`config.mk`:
```
export PLATFORM = asap7
export DESIGN_NAME = shift_reg_bank
export DESIGN_NICKNAME = d
export VERILOG_FILES = /design/src/rtl/shift_reg_bank.sv
export SDC_FILE = /design/constraint.sdc
export NUM_CORES = 1
export LEC_CHECK = 0
export ABC_AREA = 0
export BUFFER_PORTS_ARGS = -buffer_cell BUFx2_ASAP7_75t_R
export CORE_ASPECT_RATIO = 1.25
export CORE_MARGIN = 1
export CORE_UTILIZATION = 25
export CORNER = TC
export DETAILED_ROUTE_END_ITERATION = 8
export PLACE_DENSITY_LB_ADDON = 0.05
export SYNTH_ARGS = -nofsm -noshare
export SYNTH_HDL_FRONTEND = slang
export SYNTH_SLANG_ARGS = --single-unit
```
`constraint.sdc`:
```
# times in ps, capacitances in fF
create_clock -name clk -period 490 [get_ports clk]
set_input_delay 49 -clock clk [delete_from_list [all_inputs] [get_ports clk]]
set_output_delay 49 -clock clk [all_outputs]
set_load 10 [all_outputs]
```
`src/rtl/shift_reg_bank.sv`:
```
// Multi-channel tap shift register for the convolution datapath.
// Each of C channels holds an N-tap line that shifts up, down or
// centre-outward one sample per accepted beat, with fill tracking
// that flags when the whole window holds fresh data.
module shift_reg_bank #(
  parameter int N = 11,
  parameter int B = 8,
  parameter int C = 3
) (
  input  logic                         clk,
  input  logic                         rstn,
  input  logic                         clr,
  input  logic [1:0]                   mode,
  input  logic [C-1:0]                 ch_en,
  input  logic                         in_valid,
  output logic                         in_ready,
  input  logic [C-1:0][B-1:0]          din,
  input  logic                         out_stall,
  output logic [C-1:0][N-1:0][B-1:0]   dout,
  output logic                         win_valid,
  output logic [$clog2(N+1)-1:0]       fill_cnt
);

  localparam int M  = N / 2;
  localparam int FW = $clog2(N + 1);

  typedef enum logic [1:0] {
    MODE_HOLD   = 2'b00,
    MODE_UP     = 2'b01,
    MODE_DOWN   = 2'b10,
    MODE_CENTRE = 2'b11
  } mode_t;

  localparam logic [FW:0]   TGT_LINEAR = (FW+1)'(N);
  localparam logic [FW:0]   TGT_CENTRE = (FW+1)'(N - M);
  localparam logic [FW-1:0] FILL_FULL  = FW'(N);

  // Saturating fill step: centre mode counts as full once the centre tap's
  // data has propagated to both edges (N-M beats), then reports N.
  function automatic logic [FW-1:0] fill_step(input logic [FW-1:0] base,
                                               input mode_t        md);
    logic [FW:0] inc;
    logic [FW:0] tgt;
    inc = {1'b0, base} + (FW+1)'(1);
    tgt = (md == MODE_CENTRE) ? TGT_CENTRE : TGT_LINEAR;
    if (inc >= tgt) fill_step = FILL_FULL;
    else            fill_step = inc[FW-1:0];
  endfunction

  mode_t                       mode_in;
  mode_t                       last_mode_p1;
  logic                        accept;
  logic [FW-1:0]               fill_nxt;
  logic [C-1:0][N-1:0][B-1:0]  taps_nxt;
  logic [C-1:0][N-1:0][B-1:0]  taps_p1;
  logic [FW-1:0]               fill_p1;
  logic                        win_vld_p1;

  assign mode_in  = mode_t'(mode);
  assign in_ready = ~(win_vld_p1 & out_stall);
  assign accept   = in_valid & in_ready & (mode_in != MODE_HOLD);

  // Next fill count: restart at one beat whenever the shift direction changes.
  always_comb begin
    fill_nxt = fill_step((mode_in == last_mode_p1) ? fill_p1 : '0, mode_in);
  end

  // Next tap contents per channel for the requested shift direction.
  always_comb begin
    taps_nxt = taps_p1;
    for (int c = 0; c < C; c++) begin
      if (ch_en[c]) begin
        case (mode_in)
          MODE_UP: begin
            taps_nxt[c][0] = din[c];
            for (int i = 1; i < N; i++) taps_nxt[c][i] = taps_p1[c][i-1];
          end
          MODE_DOWN: begin
            for (int i = 0; i < N-1; i++) taps_nxt[c][i] = taps_p1[c][i+1];
            taps_nxt[c][N-1] = din[c];
          end
          MODE_CENTRE: begin
            for (int i = 0; i < M; i++) taps_nxt[c][i] = taps_p1[c][i+1];
            taps_nxt[c][M] = din[c];
            for (int i = M+1; i < N; i++) taps_nxt[c][i] = taps_p1[c][i-1];
          end
          default: ;
        endcase
      end
    end
  end

  // ---- stage p1: tap registers ----
  // Tap storage: cleared by reset or clr, loaded on accepted beats.
  always_ff @(posedge clk or negedge rstn) begin
    if (!rstn)       taps_p1 <= '0;
    else if (clr)    taps_p1 <= '0;
    else if (accept) taps_p1 <= taps_nxt;
  end

  // Fill state, window flag and last direction; clr keeps the direction.
  always_ff @(posedge clk or negedge rstn) begin
    if (!rstn) begin
      fill_p1      <= '0;
      win_vld_p1   <= 1'b0;
      last_mode_p1 <= MODE_UP;
    end else if (clr) begin
      fill_p1    <= '0;
      win_vld_p1 <= 1'b0;
    end else if (accept) begin
      fill_p1      <= fill_nxt;
      win_vld_p1   <= (fill_nxt == FILL_FULL);
      last_mode_p1 <= mode_in;
    end
  end

  assign dout      = taps_p1;
  assign fill_cnt  = fill_p1;
  assign win_valid = win_vld_p1;

endmodule
```
==> results of run 1 <==
[state kept, by name (all words and copies together) (netlist names)]
register,flops
last_mode_p1,2
dout,264
win_valid,1
fill_cnt,4
[layer usage]
layer	up-vias	track usage	share of wire
M7	-	0	0
M6	0	0	0
M5	0	0.0155	0.028
M4	162	0.0221	0.075
M3	899	0.163	0.47
M2	10338	0.206	0.42
M1	6047	-	-
[cell families (layout without fill, tap and decap cells)]
family	after synthesis	after routing	synth area share
compound gates	601	601	0.329
simple gates	260	260	0.103
other cells	1	271	0.000195
buf+inv	429	658	0.108
xor+xnor	3	3	0.00215
flops	271	271	0.458
[metrics by stage]
step	cell area, um2	setup WS (ps)	hold WS, ps	power, mW	util
floorplan	236	201	22.3	0.780	-
global placement	259	97.4	60.5	0.865	0.292
detailed placement	259	106	60.7	0.865	0.292
CTS	267	150	3.03	1.41	0.301
global route	267	124	4.07	1.45	0.301
finish	267	131	10.3	1.40	0.301
[layout make-up]
class / count / area [um2]
tie: 271 / 11.9
clock buffer: 29 / 6.95
clock inverter: 1 / 0.0875
inverter: 288 / 12.7
timing repair buffer: 340 / 26.6
sequential: 271 / 103
fill: 4450 / 621
multi-input combinational: 864 / 97.3
tap: 308 / 8.98
[worst max-delay path: stages (launching register included)]
cell	delay [ps]
DFFASRHQNx1	61
INVx2	22
AOI21x1	39
AND2x4	61
OA211x2	87
AOI211x1	16
[power by group]
| part | internal [mW] | leakage [nW] | total [mW] | switching, mW |
|---|---|---|---|---|
| logic | 0.120 | 132 | 0.389 | 0.269 |
| registers | 0.427 | 39.5 | 0.465 | 0.0376 |
| clock network | 0.293 | 10.7 | 0.543 | 0.250 |
| total | 0.840 | 182 | 1.40 | 0.557 |
[cells in the final DEF, fill, tap and decap left out, types with 20 or more instances in the layout]
master | Yosys | routed
AND2x2 | 66 | 66
OAI22x1 | 176 | 176
BUFx2 | 119 | 309
AO21x1 | 207 | 205
BUFx3 | 4 | 20
AOI211x1 | 82 | 82
OA211x2 | 114 | 114
NAND2x1 | 55 | 55
OR2x2 | 49 | 49
AND3x1 | 80 | 80
TIEHIx1 | 1 | 271
INVx1 | 287 | 285
DFFASRHQNx1 | 271 | 271
[timing repair]
action                                  in CTS  in global routing
endpoints found under the setup margin       0                  0
endpoints found under the hold margin       70                  0
setup buffers                                0                  0
hold buffers                                 4                  0
[how the worst max path moves through the flow]
stage | endpoint | cells after the start | slack (ps) | start
finish | dout[16] | 5 | 131 | win_valid
global route | dout[74] | 5 | 124 | win_valid
CTS | dout[148] | 6 | 150 | win_valid
detailed placement | dout[156] | 7 | 106 | mode[1]
global placement | dout[164] | 7 | 97 | mode[1]
floorplan | dout[105] | 7 | 201 | win_valid
==> flow_metrics.py, run 1 <==
metrics = {
    "clock_network": {
        "cts-resized-gates": 0,
        "numCtsBuffers": 18,
        "clk_latency_ps": 90,
        "cts-root-buf": "BUFx8",
        "cts_tree": "done",
        "htreeDepth": 1,
        "clockBufferDepth": 3,
        "clkTransAtPathRegs_ps": 17,
        "cts.sinks": 271,
    },
    "placed_design": {
        "port_buffers": 303,
        "post-place-cells": 2337,
        "gp_congestion": 0.548,
        "hpwlAfterDp_um": 4930,
    },
    "synth": {
        "synth_top_area_share": 0.458,
        "synth_seq_area_share": 0.458,
        "yosys-top-cells-area": "DFFASRHQNx1 46%, OAI22x1 11%, AO21x1 8.1%",
        "avgSynthCellArea_um2": 0.143,
        "netlist_top_cells_count": "287 x INVx1, 271 x DFFASRHQNx1, 207 x AO21x1, 176 x OAI22x1, 119 x BUFx2",
        "synthCells": 1565,
        "synth_top_area_cell": "DFFASRHQNx1",
        "yosys_warnings": 1,
        "yosysUniqueCellTypes": 30,
        "synthesis.area_um2": 224,
        "async_reset_ff_frac": 1.00,
        "synth.most_common_cell": "INVx1",
        "synthFlopType": "DFFASRHQNx1",
        "ys_ff_latch": 271,
    },
    "critical_path": {
        "r2r-start": "win_valid",
        "worstPathArrival_ps": 422,
        "end_kind": "register",
        "critPathKind": "register to register",
        "crit_path_start_kind": "register",
        "rrSetupSlack_ps": 131,
        "cp_max_fo": 96,
        "r2r_cells": 5,
        "timing.rr.end": "dout[16]",
        "required_ps": 554,
    },
    "timing": {
        "period_share": 0.732,
        "max_clock_freq_mhz": 2790,
        "hold_viol": 0,
        "worstMarginPinSlew_ps": 268,
        "rsz0062_at_grt": "false",
        "slew_viol_final": 0,
        "setup_viol": 0,
        "fin_worst_skew_ps": 8.44,
        "maxSlewHeadroom": 0.164,
        "fin_crit_ps": 359,
        "tns_ps": 0,
    },
    "min_path": {
        "hold_path_class": "input port to register",
        "hold_end": "dout[183]",
        "min_path_cells": 4,
        "worstHoldStart": "din[23]",
    },
    "global_routing": {
        "grt_pass1_wl_um": 10600,
        "grt_max_degree": 97,
        "gr-total-overflow": 0,
        "grt_pass1_vias": 15461,
        "grt.total_usage": 0.0832,
    },
    "outcome": {
        "status": "finished, final reports clean",
    },
    "floorplan": {
        "die-area_mm2": 0.00102,
        "initial_utilization": 0.253,
        "die_x_um": 28.8,
        "core_um2": 888,
        "die_h_um": 35.5,
        "design.portCount": 304,
        "placementRows": 123,
    },
    "detailed_routing": {
        "via_per_inst": 7.35,
        "m4_length_um": 554,
        "vias": 17446,
        "firstDrtPassIters": 4,
        "wl_m3_um": 3510,
        "wl_m2_um": 3130,
        "routedWlPerCell_um": 3.12,
        "first_iter_violations": 424,
        "antenna_left": 0,
        "wirelength_um": 7400,
        "drc": 0,
    },
    "power": {
        "vdd_drop_max_v": 0.00270,
        "powerDensity_mw_per_mm2": 5230,
        "p_leak_nw": 182,
    },
    "finish": {
        "layout-drive-gt1-share": 0.304,
        "antennaDiodeCount": 0,
        "layout.cells.non_filler": 2372,
        "layout.nets": 2088,
        "area.growth.synth_to_final_pct": 19.1,
    },
    "run": {
        "cap_violations": 0,
    },
}
Note: power is estimated with default switching activity, not from simulation.
==> run 2, diff against run 1 <==
ABC_AREA = 1   (was 0)
clock period = 373 ps   (was 490 ps; I/O delays follow)
==> run 2 against run 1 <==
Compared with the run above: critical path depth is 2 higher; sequential cell count is the same; worst setup slack worse by 80 ps; non-clock buffer count up 26; clock power increased by 27%; sequential share of layout area up 1.4 points; synthesized area fell by 5.4%; die area down 5.1%; first-iteration DRC count is 7.1% higher; critical path type unchanged; critical endpoint is now dout[217]; largest cell class unchanged.
==> flow_metrics.py, run 2 <==
metrics = {
    "outcome": {
        "status": "finished, final reports clean",
    },
    "global_routing": {
        "gr-total-overflow": 0,
        "grt_pass1_wl_um": 10100,
        "grt_pass1_vias": 15443,
        "grt_max_degree": 91,
        "grt.total_usage": 0.0841,
    },
    "power": {
        "p_sw_mw": 0.636,
        "internal-power_mw": 1.01,
        "p_leak_nw": 175,
        "comb_power_share": 0.244,
        "pwr-share-clk": 0.419,
        "power_mw": 1.65,
        "vdd_drop_max_v": 0.00290,
        "p_sw_frac": 0.386,
        "powerDensity_mw_per_mm2": 6390,
        "p_seq_frac": 0.337,
    },
    "min_path": {
        "min_path_cells": 4,
        "hold_path_class": "input port to register",
    },
    "synth": {
        "netlist_top_cells_count": "339 x NAND2x1, 273 x INVx1, 271 x DFFASRHQNx1, 231 x AO32x1, 117 x OR3x1",
        "synthCells": 1531,
        "async_reset_ff_frac": 1.00,
        "avgSynthCellArea_um2": 0.139,
        "synth_top_area_share": 0.484,
        "synth_seq_area_share": 0.484,
        "yosysUniqueCellTypes": 35,
        "synthFlopType": "DFFASRHQNx1",
        "synth_top_area_cell": "DFFASRHQNx1",
        "ys_ff_latch": 271,
        "yosys_warnings": 1,
        "synthesis.area_um2": 212,
        "synth.most_common_cell": "NAND2x1",
        "yosys-top-cells-area": "DFFASRHQNx1 48%, NAND2x1 14%, AO32x1 13%",
    },
    "detailed_routing": {
        "routedWlPerCell_um": 2.98,
        "first_iter_violations": 454,
        "antenna_left": 0,
        "wirelength_um": 7050,
        "firstDrtPassIters": 4,
        "vias": 17080,
        "drc": 0,
        "via_per_inst": 7.21,
    },
    "placed_design": {
        "post-place-cells": 2311,
        "hpwlAfterDp_um": 4840,
        "gp_congestion": 0.546,
        "pre_cts_ws_ps": 40.0,
        "port_buffers": 303,
    },
    "clock_network": {
        "clk_latency_ps": 90,
        "numCtsBuffers": 18,
        "clockBufferDepth": 3,
        "cts_hold_buffers": 28,
        "cts-root-buf": "BUFx8",
        "clkTransAtPathRegs_ps": 15,
        "htreeDepth": 1,
        "cts_setup_buffers": 0,
        "cts.sinks": 271,
        "cts_tree": "done",
    },
    "critical_path": {
        "crit_path_start_kind": "register",
        "max_stage_delay_ps": 67,
        "r2r_cells": 7,
        "crit_path_frequent_cell": "AND2x4",
        "worstPathArrival_ps": 391,
        "critPathKind": "register to register",
        "cp.buffers_inverters": 2,
        "required_ps": 442,
        "slowest_stage": "DFFASRHQNx1",
        "crit_chain": "INVx4 > AND2x4 > INVx4 > AND2x4 > NAND2x2 > AND2x4 > AO22x2",
        "cp_max_fo": 88,
        "end_kind": "register",
        "cp.depth": 7,
        "critPathTopFamily": "simple AND/OR/NAND/NOR gates",
    },
    "timing": {
        "worstMarginPinSlew_ps": 274,
        "rsz0062_at_grt": "false",
        "maxSlewHeadroom": 0.143,
        "setup_viol": 0,
        "tns_ps": 0,
        "worst_slack_ps": 51.8,
        "max_clock_freq_mhz": 3110,
        "fin_crit_ps": 321,
        "fin_worst_skew_ps": 8.54,
        "slew_viol_final": 0,
        "period_share": 0.861,
        "hold_viol": 0,
    },
    "floorplan": {
        "initial_utilization": 0.252,
        "die_x_um": 28.1,
        "core_um2": 842,
        "design.portCount": 304,
        "placementRows": 120,
        "die-area_um2": 970,
        "die_h_um": 34.6,
    },
    "finish": {
        "area.growth.synth_to_final_pct": 21.6,
        "final_cell_mix": "339 x NAND2x1, 332 x BUFx2, 273 x INVx1",
        "largest_reg_flops": 264,
        "layout.cells.non_filler": 2368,
        "mostFrequentLayoutCell": "NAND2x1",
        "layout.nets": 2092,
        "antennaDiodeCount": 0,
        "layout-drive-gt1-share": 0.223,
        "fin_util": 0.306,
    },
    "run": {
        "cap_violations": 0,
    },
}
[run 2: cell types whose count changed after synthesis, moves of 65 or more]
| cell | previous run | this run |
|---|---|---|
| OR3x1 | 2 | 117 |
| OAI22x1 | 176 | 0 |
| AND3x1 | 80 | 1 |
| AO21x1 | 207 | 8 |
| AO32x1 | 1 | 231 |
| NAND2x1 | 55 | 339 |
| AND2x2 | 66 | 1 |
| OA211x2 | 114 | 4 |
| AOI211x1 | 82 | 0 |
[run 2: final timing paths]
kind / end / startpoint / slack (ps)
min reg2reg: dout[173] / dout[173] / 70
max in group asynchronous: last_mode_p1[0] / rstn / 272
min: dout[3] / din[3] / 8
max reg2reg: dout[217] / win_valid / 52
min in group asynchronous: dout[186] / rstn / 8
max: dout[217] / win_valid / 52
[run 2: final cells by class]
cell class	instances	area, um2
inverter	277	12.3
tie	271	11.9
multi-input combinational	853	86.6
clock inverter	2	0.175
timing repair buffer	366	28.9
fill	4239	584
clock buffer	27	6.55
tap	301	8.78
sequential	271	103
[run 2: per-layer routing]
layer  global-route usage  routed length (um)  vias to the layer above
M1                      -                   -                     5964
M3                  0.168                3400                      882
M5                 0.0147                 173                        0
M2                  0.201                2910                    10051
M4                 0.0268                 569                      183
M6                      0                   0                        0
M7                      0                   0                        -
[run 2: cell families after synthesis]
family,synth area share
and+or+nand+nor,0.224
buffers and inverters,0.107
AOI/OAI and AO/OA,0.180
DFF,0.484
xor gates and xnor gates,0.00385
other,0.000206
[run 2: metrics by stage]
stage | hold WS [ps] | instance area, um2
finish | 7.86 | 258
global route | 3.62 | 258
CTS | 0.357 | 258
detailed placement | 50.6 | 249
global placement | 49.3 | 249
floorplan | 10.6 | 224
[run 2: tightest hold or removal path: cells and delay by family]
| family | cells | cell delay, ps |
|---|---|---|
| buf+inv | 2 | 37 |
| compound gates | 2 | 39 |
[run 2: power groups by stage]
stage | Sequential (mW) | Clock [mW] | Combinational [mW]
final | 0.555 | 0.690 | 0.401
after global routing | 0.556 | 0.735 | 0.422
after CTS | 0.556 | 0.711 | 0.402
after detailed placement | 0.568 | 0 | 0.396
after global placement | 0.568 | 0 | 0.396
after floorplan | 0.564 | 0 | 0.304
==> run 3, diff against run 2 <==
--- a/config.mk
+++ b/config.mk
@@ -13,5 +13,4 @@
 export CORNER = TC
 export DETAILED_ROUTE_END_ITERATION = 8
-export PLACE_DENSITY_LB_ADDON = 0.05
 export SYNTH_ARGS = -nofsm -noshare
 export SYNTH_HDL_FRONTEND = slang
==> constraint.sdc (replaced) <==
# times in ps, capacitances in fF
create_clock -name clk -period 373 [get_ports clk]
set_input_delay 55.95 -clock clk [delete_from_list [all_inputs] [get_ports clk]]
set_output_delay 55.95 -clock clk [all_outputs]
set_load 10 [all_outputs]
==> run 3 against run 2 <==
Compared with the run above: fmax down 0.34%; utilization fell by 0.25 points; global-route usage down 0.75 points; sequential power is essentially flat; count of clock-buffer cells in the layout decreased by 8; critical path type is now register to output pin; sequential share of layout area grew 0.32 points; cell count shrank 0.97%; power down 2.8%.
==> flow_metrics.py, run 3 (synthesis results as in run 2) <==
metrics = {
    "finish": {
        "layout.nets": 2069,
        "largest_reg_flops": 264,
        "area.growth.synth_to_final_pct": 20.6,
        "mostFrequentLayoutCell": "NAND2x1",
        "final_cell_mix": "339 x NAND2x1, 305 x BUFx2, 273 x INVx1",
        "layout-drive-gt1-share": 0.214,
        "fin_util": 0.304,
        "antennaDiodeCount": 0,
    },
    "floorplan": {
        "core_um2": 842,
        "die_h_um": 34.6,
        "design.portCount": 304,
        "die-area_um2": 970,
        "die_x_um": 28.1,
        "initial_utilization": 0.252,
        "placementRows": 120,
    },
    "power": {
        "vdd_drop_max_v": 0.00346,
        "p_leak_nw": 172,
        "powerDensity_mw_per_mm2": 6260,
    },
    "clock_network": {
        "cts-root-buf": "BUFx8",
        "cts_hold_buffers": 5,
        "cts.sinks": 271,
        "clk_latency_ps": 91,
        "clkTransAtPathRegs_ps": 18,
        "cts_tree": "done",
        "numCtsBuffers": 17,
        "htreeDepth": 1,
        "cts_setup_buffers": 0,
        "clockBufferDepth": 3,
        "cts-resized-gates": 0,
    },
    "global_routing": {
        "use_m3": 0.158,
        "grt_pass1_wl_um": 9470,
        "grt_pass1_vias": 15594,
        "grt.busiest_layer": "M2",
        "use_m2": 0.167,
        "grt_max_degree": 98,
        "use_m4": 0.0286,
        "gr-total-overflow": 0,
        "grt.total_usage": 0.0766,
    },
    "detailed_routing": {
        "antenna_left": 0,
        "routedWlPerCell_um": 2.75,
        "wirelength_um": 6440,
        "vias": 17346,
        "drc": 0,
        "first_iter_violations": 512,
        "firstDrtPassIters": 4,
        "via_per_inst": 7.40,
    },
    "critical_path": {
        "worstPathArrival_ps": 266,
        "end_kind": "output pin",
        "cp.buffers_inverters": 2,
        "slowest_stage": "DFFASRHQNx1",
        "cp_max_fo": 5,
        "critPathTopFamily": "buffers and inverters",
        "crit_path_start_kind": "register",
        "required_ps": 317,
        "critPathKind": "register to output pin",
        "crit_chain": "INVx1 > BUFx2",
        "max_stage_delay_ps": 80,
        "rrSetupSlack_ps": 63,
    },
    "placed_design": {
        "gp_congestion": 0.568,
        "pre_cts_ws_ps": 55.6,
        "port_buffers": 303,
        "hpwlAfterDp_um": 4580,
    },
    "run": {
        "cap_violations": 0,
    },
    "timing": {
        "rsz0062_at_grt": "false",
        "period_share": 0.864,
        "hold_viol": 0,
        "worst_slack_ps": 50.7,
        "fin_worst_skew_ps": 11.1,
        "worstMarginPinSlew_ps": 281,
        "slew_viol_final": 0,
        "setup_viol": 0,
        "maxSlewHeadroom": 0.120,
        "fin_crit_ps": 322,
        "tns_ps": 0,
        "max_clock_freq_mhz": 3100,
    },
    "min_path": {
        "hold_path_class": "input port to register",
    },
    "outcome": {
        "status": "finished, final reports clean",
    },
}
[run 3: cell types whose count changed in the layout (fill, tap and decap cells not counted), sizes merged]
cell and delta:
CKINVDC +1, INV +6, BUF -30
[run 3: through the flow]
stage	area [um2]	hold WS [ps]	std cells	total power, mW
finish	256	8.66	2345	1.60
global route	256	1.17	2345	1.66
CTS	256	3.26	2345	1.61
detailed placement	249	70.3	2312	0.956
global placement	249	70.6	2312	0.954
floorplan	224	29.3	1801	0.868
[run 3: report_power, final]
group / internal (mW) / switching [mW]
Clock: 0.322 / 0.332
Combinational: 0.111 / 0.281
Sequential: 0.530 / 0.0248
[run 3: worst reg2reg max path: cells and delay by family (launching register included)]
kind | cells | stage delay, ps
AO/OA/AOI/OAI | 1 | 39
flip-flops | 1 | 67
AND/OR/NAND/NOR | 4 | 96
buffers and inverters | 3 | 86
[run 3: path summary, 6_finish.rpt]
path	startpoint	endpoint	depth (start not counted)
max	fill_cnt[2]	fill_cnt[2]	2
min	din[1]	dout[1]	3
max reg2reg	win_valid	dout[239]	8
min reg2reg	dout[170]	dout[170]	2
max in group asynchronous	rstn	dout[197]	5
min in group asynchronous	rstn	dout[92]	4
[run 3: final cells by class]
class / instances / area, um2
clock buffer: 19 / 5.42
clock inverter: 9 / 1.14
tie: 271 / 11.9
multi-input combinational: 853 / 86.6
fill: 3834 / 586
sequential: 271 / 103
inverter: 277 / 12.3
timing repair buffer: 344 / 26.9
tap: 301 / 8.78
[run 3: per-layer routing]
metal	wire, um	vias up
M1	-	5919
M2	2190	9931
M3	3200	1315
M4	780	181
M5	266	0
M6	0	0
M7	0	-
